## config.mk

```make
export PLATFORM = ihp-sg13g2
export DESIGN_NAME = databus_reader
export DESIGN_NICKNAME = d
export VERILOG_FILES = /design/src/rtl/databus_reader.sv
export SDC_FILE = /design/constraint.sdc
export NUM_CORES = 1
export LEC_CHECK = 0
export BUFFER_PORTS_ARGS = -buffer_cell sg13g2_buf_2
export CAP_MARGIN = 15
export CORE_AREA = 18 18 81 84
export DETAILED_ROUTE_END_ITERATION = 16
export DIE_AREA = 0 0 99 102
export GPL_TIMING_DRIVEN = 0
export PLACE_DENSITY = 0.67
export SETUP_SLACK_MARGIN = 0.05
export SLEW_MARGIN = 10
export SYNTH_ARGS = -nofsm -noshare
export SYNTH_HDL_FRONTEND = slang
export SYNTH_SLANG_ARGS = --single-unit
```

## constraint.sdc

```tcl
create_clock -name DATABUSREADER_Clk -period 1 [get_ports DATABUSREADER_Clk]
set_input_delay 0.15 -clock DATABUSREADER_Clk [delete_from_list [all_inputs] [get_ports DATABUSREADER_Clk]]
set_output_delay 0.15 -clock DATABUSREADER_Clk [all_outputs]
set_load 0.05 [all_outputs]
```

## src/rtl/databus_reader.sv

```systemverilog
// databus_reader: single RAM read on the shared 8-bit data bus with fixed access latency.
// Optional macro DATABUSREADER_BITSEL_EN enables the latched bit-select; otherwise BitData is bit 0.
module databus_reader #(
  parameter int unsigned RAM_LATENCY = 2
) (
  input  logic       DATABUSREADER_Clk,
  input  logic       DATABUSREADER_Reset,
  input  logic       DATABUSREADER_ReadReq,
  input  logic [2:0] DATABUSREADER_BitSel,
  input  logic       DATABUSREADER_BusDriven,
  input  logic [7:0] DATABUSREADER_RAMData,
  output logic       DATABUSREADER_RAMReadEnable,
  output logic       DATABUSREADER_Busy,
  output logic [7:0] DATABUSREADER_WordData,
  output logic       DATABUSREADER_BitData,
  output logic       DATABUSREADER_Valid,
  output logic       DATABUSREADER_Error
);

  localparam int unsigned CNT_W  = 4;
  localparam int unsigned WORD_W = 8;
  localparam int unsigned SEL_W  = 3;

  localparam logic [0:0] S_IDLE = 1'b0;
  localparam logic [0:0] S_WAIT = 1'b1;

  logic [0:0]        state_q, state_d;
  logic [CNT_W-1:0]  cnt_q, cnt_d;
  logic [SEL_W-1:0]  sel_q, sel_d;
  logic              ren_q, ren_d;
  logic [WORD_W-1:0] word_q, word_d;
  logic              bit_q, bit_d;
  logic              valid_q, valid_d;
  logic              error_q, error_d;
  logic              sel_bit;

`ifdef DATABUSREADER_BITSEL_EN
  assign sel_bit = DATABUSREADER_RAMData[sel_q];
`else
  // Fixed bit-0 extraction, matching the writer's insertion point; no select latch.
  logic unused_bitsel;
  assign unused_bitsel = ^{DATABUSREADER_BitSel, sel_q};
  assign sel_bit       = DATABUSREADER_RAMData[0];
`endif

  // Next-state and next-output decode
  always_comb begin
    state_d = state_q;
    cnt_d   = cnt_q;
    sel_d   = sel_q;
    ren_d   = ren_q;
    word_d  = word_q;
    bit_d   = bit_q;
    valid_d = 1'b0;
    error_d = 1'b0;
    case (state_q)
      S_IDLE: begin
        if (DATABUSREADER_ReadReq) begin
          if (DATABUSREADER_BusDriven) begin
            error_d = 1'b1;
          end else begin
`ifdef DATABUSREADER_BITSEL_EN
            sel_d   = DATABUSREADER_BitSel;
`endif
            cnt_d   = CNT_W'(RAM_LATENCY - 1);
            ren_d   = 1'b1;
            state_d = S_WAIT;
          end
        end
      end
      S_WAIT: begin
        if (DATABUSREADER_BusDriven) begin
          // Writer owns the bus: abort without touching the captured word.
          error_d = 1'b1;
          ren_d   = 1'b0;
          state_d = S_IDLE;
        end else if (cnt_q != '0) begin
          cnt_d = cnt_q - CNT_W'(1);
        end else begin
          word_d  = DATABUSREADER_RAMData;
          bit_d   = sel_bit;
          valid_d = 1'b1;
          ren_d   = 1'b0;
          state_d = S_IDLE;
        end
      end
      default: begin
        ren_d   = 1'b0;
        state_d = S_IDLE;
      end
    endcase
  end

  // State and output registers; reset overrides any capture or abort.
  always_ff @(posedge DATABUSREADER_Clk) begin
    if (DATABUSREADER_Reset) begin
      state_q <= S_IDLE;
      cnt_q   <= '0;
      sel_q   <= '0;
      ren_q   <= 1'b0;
      word_q  <= '0;
      bit_q   <= 1'b0;
      valid_q <= 1'b0;
      error_q <= 1'b0;
    end else begin
      state_q <= state_d;
      cnt_q   <= cnt_d;
      sel_q   <= sel_d;
      ren_q   <= ren_d;
      word_q  <= word_d;
      bit_q   <= bit_d;
      valid_q <= valid_d;
      error_q <= error_d;
    end
  end

  assign DATABUSREADER_RAMReadEnable = ren_q;
  assign DATABUSREADER_Busy          = (state_q != S_IDLE);
  assign DATABUSREADER_WordData      = word_q;
  assign DATABUSREADER_BitData       = bit_q;
  assign DATABUSREADER_Valid         = valid_q;
  assign DATABUSREADER_Error         = error_q;

endmodule
```

==> results.sh, run 1 <==
export IMPL_syn_inst=77
export IMPL_grt_max_degree=9
export IMPL_pin_count=28
export IMPL_r2r_cells=4
export IMPL_max_cap_violations=0
export IMPL_worst_slew_pin_slew_ns=0.215
export IMPL_initial_utilization_pct=35.3
export IMPL_critical_path_required_ns=1.06
export IMPL_drive_gt1_share_pct=25.2
export IMPL_yosysWarnings=1
export IMPL_ys_ff_latch=16
export IMPL_die_w_um=99
export IMPL_max_clock_freq_mhz=1110
export IMPL_crit_buf_inv=1
export IMPL_wl_per_cell_um=20.3
export IMPL_drt_iter0_markers=52
export IMPL_clock_latency_ns=0.19
export IMPL_cp_start_kind="flop"
export IMPL_cp_slowest_cell="or4_1"
export IMPL_fin_hold_ws_ns=0.152
export IMPL_h_tree_depth=2
export IMPL_leakage_nw=140
export IMPL_peakVddDrop_uv=4660
export IMPL_whs_path_depth=3
export IMPL_reg2reg_to="DATABUSREADER_WordData[3]"
export IMPL_outcome="finished, final reports clean"
export IMPL_clock_sinks=16
export IMPL_drt_total_wl_um=2580
export IMPL_fin_crit_sh_pct=89.8
export IMPL_cts_buffers_inserted=5
export IMPL_hpwl_um=1950
export IMPL_highest_layer="Metal4"
export IMPL_via_per_inst=5.00
export IMPL_route_detailed_drc=0
export IMPL_arrival_ns=0.96
export IMPL_pre_cts_slack_ns=-0.0742
export IMPL_hold_end="DATABUSREADER_Error"
export IMPL_syn_area_mm2=0.00142
export IMPL_path_depth=4
export IMPL_hp_start="DATABUSREADER_BusDriven"
export IMPL_cts_path_max_buffers=2
export IMPL_rr_startpoint="cnt_q[2]"
export IMPL_first_global_vias=686
export IMPL_num_tap_cells=0
export IMPL_diodes=0
export IMPL_cts_clk_slew_worst_paths_ns=0.05
export IMPL_antenna_found_initial=0
export IMPL_setup_slack_ns=0.102
export IMPL_reg2reg_setup_slack_ns=0.10
export IMPL_row_count=17
export IMPL_skew_ns=0.00960
export IMPL_layout_cells_non_filler=127
export IMPL_grt_pass1_wl_um=4310
export IMPL_drv_slew=0
export IMPL_rsz0062_at_grt="false"
export IMPL_slew_headroom_pct=91.4
export IMPL_gp_congestion=0.480
export IMPL_dp_cells=117
export IMPL_setup_worst_path_end_class="flop"
export IMPL_io_buffers=23
export IMPL_nets=141
export IMPL_wirelength_metal2_um=1580
export IMPL_grt_ovfl_total=0
export IMPL_avgSynthCellArea_um2=18.4
export IMPL_ant_nets=0
export IMPL_p_total_mw=1.28
export IMPL_drv_fanout=0
export IMPL_critPathMaxFanout=8
export IMPL_die_area_mm2=0.0101
export IMPL_critical_path_cell_chain="or4_1 > nor2_2 > buf_8 > mux2_1"
export IMPL_area_growth_syn_to_layout_pct=30.6
export IMPL_cts_tree="done"
export IMPL_via_count=635
export IMPL_metal3_length_um=984
export IMPL_ys_seq_area_share_pct=55.3
export IMPL_wl_metal4_um=16
export IMPL_cellPowerDensity_mw_per_mm2=691
export IMPL_period_needed_ns=0.898
export IMPL_path_class="flop to flop"
export IMPL_grt_usage_pct=4.09
export IMPL_cpPeakStageDelay_ns=0.23
export IMPL_synth_cell_types=16
export IMPL_dr_pass1_iters=4
export IMPL_hold_violations=0
export IMPL_core_area_mm2=0.00401
export IMPL_crit_family="simple AND/OR/NAND/NOR gates"
export IMPL_root_buffer="buf_2"
export IMPL_hold_path_class="primary input to flop"
export IMPL_setup_viol=0
export IMPL_die_height_um=102
-- worst reg2reg max path: cells and delay by family, from the launching register on --
| kind | cells | stage delay, ns |
|---|---|---|
| buf+inv | 1 | 0.10 |
| flops | 1 | 0.20 |
| mux | 1 | 0.15 |
| simple gates | 2 | 0.31 |
-- logic make-up after synthesis --
group / Yosys count / share of synthesized area (%)
AOI/OAI and AO/OA: 6 / 5.38
muxes: 8 / 10.2
DFF: 16 / 55.3
and+or+nand+nor: 38 / 25.0
other: 1 / 0.512
buffers and inverters: 8 / 3.59
-- cell usage after synthesis --
master     n  area share (%)
tiehi      1            0.51
a221oi_1   4             4.1
mux2_1     8              10
and4_1     1             1.0
buf_1      4             2.0
dfrbpq_1  16              55
nor3_1     2             1.3
inv_1      4             1.5
nor2b_1   18              12
nor2_2     1            0.77
nand2_1    3             1.5
nor2_1     4             2.0
nand2b_1   5             3.2
or4_1      2             2.0
a21oi_1    2             1.3
nand4_1    2             1.5
-- flip-flops by register name, indices dropped and copies added (netlist names) --
name                         flops
DATABUSREADER_Valid              1
DATABUSREADER_Error              1
cnt_q                            4
DATABUSREADER_Busy               1
DATABUSREADER_WordData           8
DATABUSREADER_RAMReadEnable      1
-- area by class of cell --
cell class	instances	area [µm²]
repair buffers	27	254
inverters	4	21.8
tie cells	16	116
flip-flops and latches	16	787
fillers	255	2160
multi-input cells	52	575
plain buffers	4	29.0
clock buffers	8	67.1
-- through the flow --
stage | cell area, µm² | utilization, % | TNS [ns]
finish | 1850 | 46.2 | 0
global route | 1850 | 46.2 | 0
CTS | 1850 | 46.1 | 0
detailed placement | 1750 | 43.7 | -0.550
global placement | 1740 | 43.3 | -0.426
floorplan | 1530 | - | 0
-- how the worst max path moves through the flow --
stage	from	to	slack, ns
global route	cnt_q[2]	DATABUSREADER_WordData[3]	0.05
finish	cnt_q[2]	DATABUSREADER_WordData[3]	0.10
floorplan	cnt_q[0]	DATABUSREADER_WordData[3]	0.06
global placement	cnt_q[0]	DATABUSREADER_WordData[3]	-0.06
CTS	cnt_q[2]	DATABUSREADER_WordData[3]	0.12
detailed placement	cnt_q[0]	DATABUSREADER_WordData[7]	-0.07
-- metal layers --
metal | up-vias | GRT usage (%)
Metal1 | 355 | -
Metal2 | 273 | 11.6
Metal3 | 7 | 5.43
Metal4 | 0 | 0
Metal5 | - | 0
-- power breakdown --
part           internal [mW]  switching (mW)
registers              0.882         0.00699
clock network          0.132           0.143
logic                 0.0474          0.0671
total                   1.06           0.217
-- placed cells by master (no fill, tap or decap) --
cell,synthesis,final
nor2_2,1,1
tiehi,1,16
and4_1,1,1
dfrbpq_1,16,14
inv_1,4,4
buf_1,4,10
dfrbpq_2,0,2
nor3_1,2,2
nor2b_1,18,18
or4_1,2,2
nand2_1,3,3
nand2b_1,5,5
buf_2,0,28
buf_8,0,1
mux2_1,8,8
nor2_1,4,4
a21oi_1,2,2
a221oi_1,4,4
nand4_1,2,2
-- repair_timing --
action | CTS | global route
setup buffers | 2 | 0
pin swaps | 2 | 2
resized for setup | 0 | 1
gates cloned | 0 | 0
setup endpoints to repair | 8 | 7
hold buffers | 0 | 0
(Power assumes the default switching activity.)
==> run 2, diff against run 1 <==
--- a/config.mk
+++ b/config.mk
@@ -5,13 +5,14 @@
 export SDC_FILE = /design/constraint.sdc
 export NUM_CORES = 1
 export LEC_CHECK = 0
+export ABC_CLOCK_PERIOD_IN_PS = 1000
 export BUFFER_PORTS_ARGS = -buffer_cell sg13g2_buf_2
 export CAP_MARGIN = 15
 export CORE_AREA = 18 18 81 84
 export DETAILED_ROUTE_END_ITERATION = 16
 export DIE_AREA = 0 0 99 102
 export GPL_TIMING_DRIVEN = 0
-export PLACE_DENSITY = 0.67
+export PLACE_DENSITY = 0.65
 export SETUP_SLACK_MARGIN = 0.05
 export SLEW_MARGIN = 10
 export SYNTH_ARGS = -nofsm -noshare
==> results.sh, run 2 (synthesis results as in run 1) <==
export IMPL_hold_path_class="primary input to flop"
export IMPL_p_total_mw=1.28
export IMPL_critPathMaxFanout=8
export IMPL_drv_fanout=0
export IMPL_route_detailed_drc=0
export IMPL_cts_clk_slew_worst_paths_ns=0.05
export IMPL_root_buffer="buf_2"
export IMPL_h_tree_depth=2
export IMPL_tns_ns=0
export IMPL_hpwl_um=2080
export IMPL_grt_usage_pct=4.08
export IMPL_via_per_inst=4.83
export IMPL_peakVddDrop_uv=2290
export IMPL_skew_ns=0.00649
export IMPL_setup_slack_ns=0.0956
export IMPL_first_global_vias=660
export IMPL_grt_pass1_wl_um=4340
export IMPL_fin_hold_ws_ns=0.161
export IMPL_clock_sinks=16
export IMPL_dr_pass1_iters=4
export IMPL_cts_buffers_inserted=5
export IMPL_max_clock_freq_mhz=1110
export IMPL_area_growth_syn_to_layout_pct=30.7
export IMPL_hp_start="DATABUSREADER_BusDriven"
export IMPL_setup_worst_path_end_class="flop"
export IMPL_pin_count=28
export IMPL_outcome="finished, final reports clean"
export IMPL_cp_start_kind="flop"
export IMPL_fin_crit_sh_pct=90.4
export IMPL_num_tap_cells=0
export IMPL_row_count=17
export IMPL_hold_violations=0
export IMPL_gp_congestion=0.497
export IMPL_cts_hold_buffers_added=0
export IMPL_final_cell_mix="28 x buf_2, 18 x nor2b_1, 16 x tiehi"
export IMPL_antenna_found_initial=0
export IMPL_grt_ovfl_total=0
export IMPL_largest_reg_flops=8
export IMPL_core_area_mm2=0.00401
export IMPL_cellPowerDensity_mw_per_mm2=692
export IMPL_leakage_nw=140
export IMPL_drv_slew=0
export IMPL_setup_viol=0
export IMPL_initial_utilization_pct=35.3
export IMPL_drive_gt1_share_pct=26.0
export IMPL_critPathLaunch="cnt_q[1]"
export IMPL_pre_cts_slack_ns=-0.104
export IMPL_cts_path_max_buffers=2
export IMPL_critical_path_required_ns=1.06
export IMPL_via_count=613
export IMPL_diodes=0
export IMPL_worst_slew_pin_slew_ns=0.247
export IMPL_arrival_ns=0.97
export IMPL_drt_total_wl_um=2680
export IMPL_post_route_util_pct=46.2
export IMPL_period_needed_ns=0.904
export IMPL_rsz0062_at_grt="false"
export IMPL_io_buffers=23
export IMPL_drt_iter0_markers=15
export IMPL_grt_max_degree=9
export IMPL_wl_per_cell_um=21.1
export IMPL_max_cap_violations=0
export IMPL_nets=141
export IMPL_clock_latency_ns=0.18
export IMPL_cts_tree="done"
export IMPL_die_w_um=99
export IMPL_path_class="flop to flop"
export IMPL_slew_headroom_pct=90.2
export IMPL_die_area_mm2=0.0101
export IMPL_rr_startpoint="cnt_q[1]"
export IMPL_ant_nets=0
export IMPL_final_common_cell="buf_2"
export IMPL_die_height_um=102
[run 2: cell count changes in the layout (fill, tap and decap cells not counted)]
cell,before,now
dfrbpq_1,14,13
dfrbpq_2,2,3
[run 2: layout make-up]
cell class	instances	area, µm²
Clock buffer	8	67.1
Timing Repair Buffer	27	254
Multi-Input combinational cell	52	575
Tie cell	16	116
Buffer	4	29.0
Fill cell	261	2160
Inverter	4	21.8
Sequential cell	16	789
[run 2: per-stage QoR]
step	std cells	area, µm²
floorplan	92	1530
global placement	115	1740
detailed placement	117	1750
CTS	127	1850
global route	127	1850
finish	127	1850
[run 2: timing repair]
item | 4_1_cts | 5_1_grt
setup buffers | 2 | 0
endpoints found under the setup margin | 8 | 2
gates resized for setup | 0 | 2
pin swaps | 2 | 0
[run 2: critical path, stage by stage (launching register included)]
cell and delay [ns]:
dfrbpq_1 0.22, or4_1 0.22, nor2_2 0.08, buf_8 0.10, mux2_1 0.17
[run 2: per-layer routing]
layer | vias to the layer above | global-route usage (%) | wire, µm
Metal5 | - | 0 | 0
Metal4 | 0 | 0 | 43
Metal3 | 7 | 6.24 | 1160
Metal2 | 250 | 10.5 | 1480
Metal1 | 356 | - | -
[run 2: path summary, 6_finish.rpt]
check | depth (start not counted) | endpoint | slack, ns
worst max-delay path | 4 | DATABUSREADER_WordData[3] | 0.1
worst min-delay path | 3 | DATABUSREADER_Error | 0.16
worst max register to register | 4 | DATABUSREADER_WordData[3] | 0.1
worst min register to register | 2 | DATABUSREADER_RAMReadEnable | 0.31
[run 2: report_power, final]
group,total (mW),switching [mW],internal [mW]
registers,0.890,0.00730,0.883
logic,0.115,0.0675,0.0474
clock network,0.278,0.145,0.132
total,1.28,0.220,1.06
==> run 3, diff against run 2 <==
--- a/config.mk
+++ b/config.mk
@@ -9,6 +9,7 @@
 export BUFFER_PORTS_ARGS = -buffer_cell sg13g2_buf_2
 export CAP_MARGIN = 15
 export CORE_AREA = 18 18 81 84
+export CTS_BUF_LIST = sg13g2_buf_16
 export DETAILED_ROUTE_END_ITERATION = 16
 export DIE_AREA = 0 0 99 102
 export GPL_TIMING_DRIVEN = 0
==> results.sh, run 3 (synthesis results as in run 1) <==
export IMPL_worst_slew_pin_slew_ns=0.243
export IMPL_die_area_mm2=0.0101
export IMPL_max_clock_freq_mhz=1130
export IMPL_wl_per_cell_um=20.6
export IMPL_cp_slowest_cell="or4_1"
export IMPL_pre_cts_slack_ns=-0.104
export IMPL_use_metal2_pct=10.5
export IMPL_diodes=0
export IMPL_cpPeakStageDelay_ns=0.23
export IMPL_outcome="finished, final reports clean"
export IMPL_final_common_cell="buf_2"
export IMPL_arrival_ns=0.90
export IMPL_leakage_nw=136
export IMPL_nets=141
export IMPL_antenna_found_initial=0
export IMPL_use_metal3_pct=6.09
export IMPL_drive_gt1_share_pct=24.4
export IMPL_gp_congestion=0.497
export IMPL_hpwl_um=2080
export IMPL_setup_viol=0
export IMPL_clock_latency_ns=0.13
export IMPL_die_w_um=99
export IMPL_path_class="flop to flop"
export IMPL_drv_slew=0
export IMPL_clock_sinks=16
export IMPL_max_cap_violations=0
export IMPL_hold_violations=0
export IMPL_cts_clk_slew_worst_paths_ns=0.02
export IMPL_grt_max_degree=9
export IMPL_layout_cells_non_filler=127
export IMPL_core_area_mm2=0.00401
export IMPL_initial_utilization_pct=35.3
export IMPL_peakVddDrop_uv=17300
export IMPL_grt_ovfl_total=0
export IMPL_pin_count=28
export IMPL_crit_buf_inv=1
export IMPL_setup_worst_path_end_class="flop"
export IMPL_cts_buffers_inserted=5
export IMPL_grt_pass1_wl_um=4310
export IMPL_h_tree_depth=2
export IMPL_critPathMaxFanout=8
export IMPL_tns_ns=0
export IMPL_first_global_vias=662
export IMPL_skew_ns=0.000977
export IMPL_drt_iter0_markers=27
export IMPL_cp_start_kind="flop"
export IMPL_cts_path_max_buffers=2
export IMPL_num_tap_cells=0
export IMPL_setup_slack_ns=0.116
export IMPL_critical_path_required_ns=1.01
export IMPL_largest_reg_flops=8
export IMPL_rsz0062_at_grt="false"
export IMPL_grt_busiest_layer="Metal2"
export IMPL_slew_headroom_pct=90.3
export IMPL_critical_path_cell_chain="or4_1 > nor2_2 > buf_8 > mux2_1"
export IMPL_dr_pass1_iters=3
export IMPL_fin_crit_sh_pct=88.4
export IMPL_p_total_mw=1.98
export IMPL_final_area_mm2=0.00202
export IMPL_grt_usage_pct=4.05
export IMPL_dp_cells=117
export IMPL_postPlaceCellArea_mm2=0.00175
export IMPL_drt_total_wl_um=2620
export IMPL_cts_hold_buffers_added=0
export IMPL_hold_path_class="primary input to flop"
export IMPL_via_count=615
export IMPL_area_growth_syn_to_layout_pct=42.9
export IMPL_period_needed_ns=0.884
export IMPL_die_height_um=102
export IMPL_grt_util_metal4_pct=0
export IMPL_crit_family="simple AND/OR/NAND/NOR gates"
export IMPL_cellPowerDensity_mw_per_mm2=977
export IMPL_io_buffers=23
export IMPL_ant_nets=0
export IMPL_final_cell_mix="23 x buf_2, 18 x nor2b_1, 16 x tiehi"
export IMPL_via_per_inst=4.84
export IMPL_cts_tree="done"
export IMPL_cts_resized_gates=0
export IMPL_route_detailed_drc=0
export IMPL_row_count=17
export IMPL_drv_fanout=0
export IMPL_root_buffer="buf_16"
run 3: report_power, final:
group          switching (mW)  total, mW  internal, mW
clock network           0.231      0.966         0.735
logic                  0.0671      0.114        0.0473
registers             0.00732      0.897         0.889
run 3: path summary, 6_finish.rpt:
kind,start,endpoint,slack (ns),cells past startpoint
setup reg to reg,cnt_q[2],DATABUSREADER_WordData[3],0.12,4
hold reg to reg,DATABUSREADER_RAMReadEnable,DATABUSREADER_RAMReadEnable,0.30,2
hold / removal,DATABUSREADER_BusDriven,DATABUSREADER_Error,0.21,3
setup / recovery,cnt_q[2],DATABUSREADER_WordData[3],0.12,4
run 3: metal layers:
metal	wire [µm]	share of wire [%]
Metal3	1150	44
Metal4	7	0.27
Metal5	0	0
Metal2	1470	56
run 3: layout make-up:
type | count | area, µm²
repair buffers | 27 | 254
clock inverters | 3 | 16.3
tie cells | 16 | 116
plain buffers | 4 | 29.0
multi-input cells | 52 | 575
flip-flops and latches | 16 | 786
inverters | 4 | 21.8
fillers | 243 | 1980
clock buffers | 5 | 227
run 3: timing repair:
action                                 4_1_cts  5_1_grt
endpoints found under the hold margin        0        0
setup endpoints to repair                    8        0
setup buffers                                2        0
run 3: worst register-to-register path: stages (launching register included):
cell and delay (ns):
dfrbpq_1 0.19, or4_1 0.23, nor2_2 0.08, buf_8 0.10
mux2_1 0.16
run 3: metrics by stage:
| step | utilization, % | hold slack [ns] |
|---|---|---|
| 2_1_floorplan | - | 0.250 |
| 3_3_place_gp | 43.3 | 0.286 |
| 5_1_grt | 50.5 | 0.209 |
| 6_report | 50.5 | 0.211 |
| 4_1_cts | 50.5 | 0.206 |
| 3_5_place_dp | 43.7 | 0.289 |
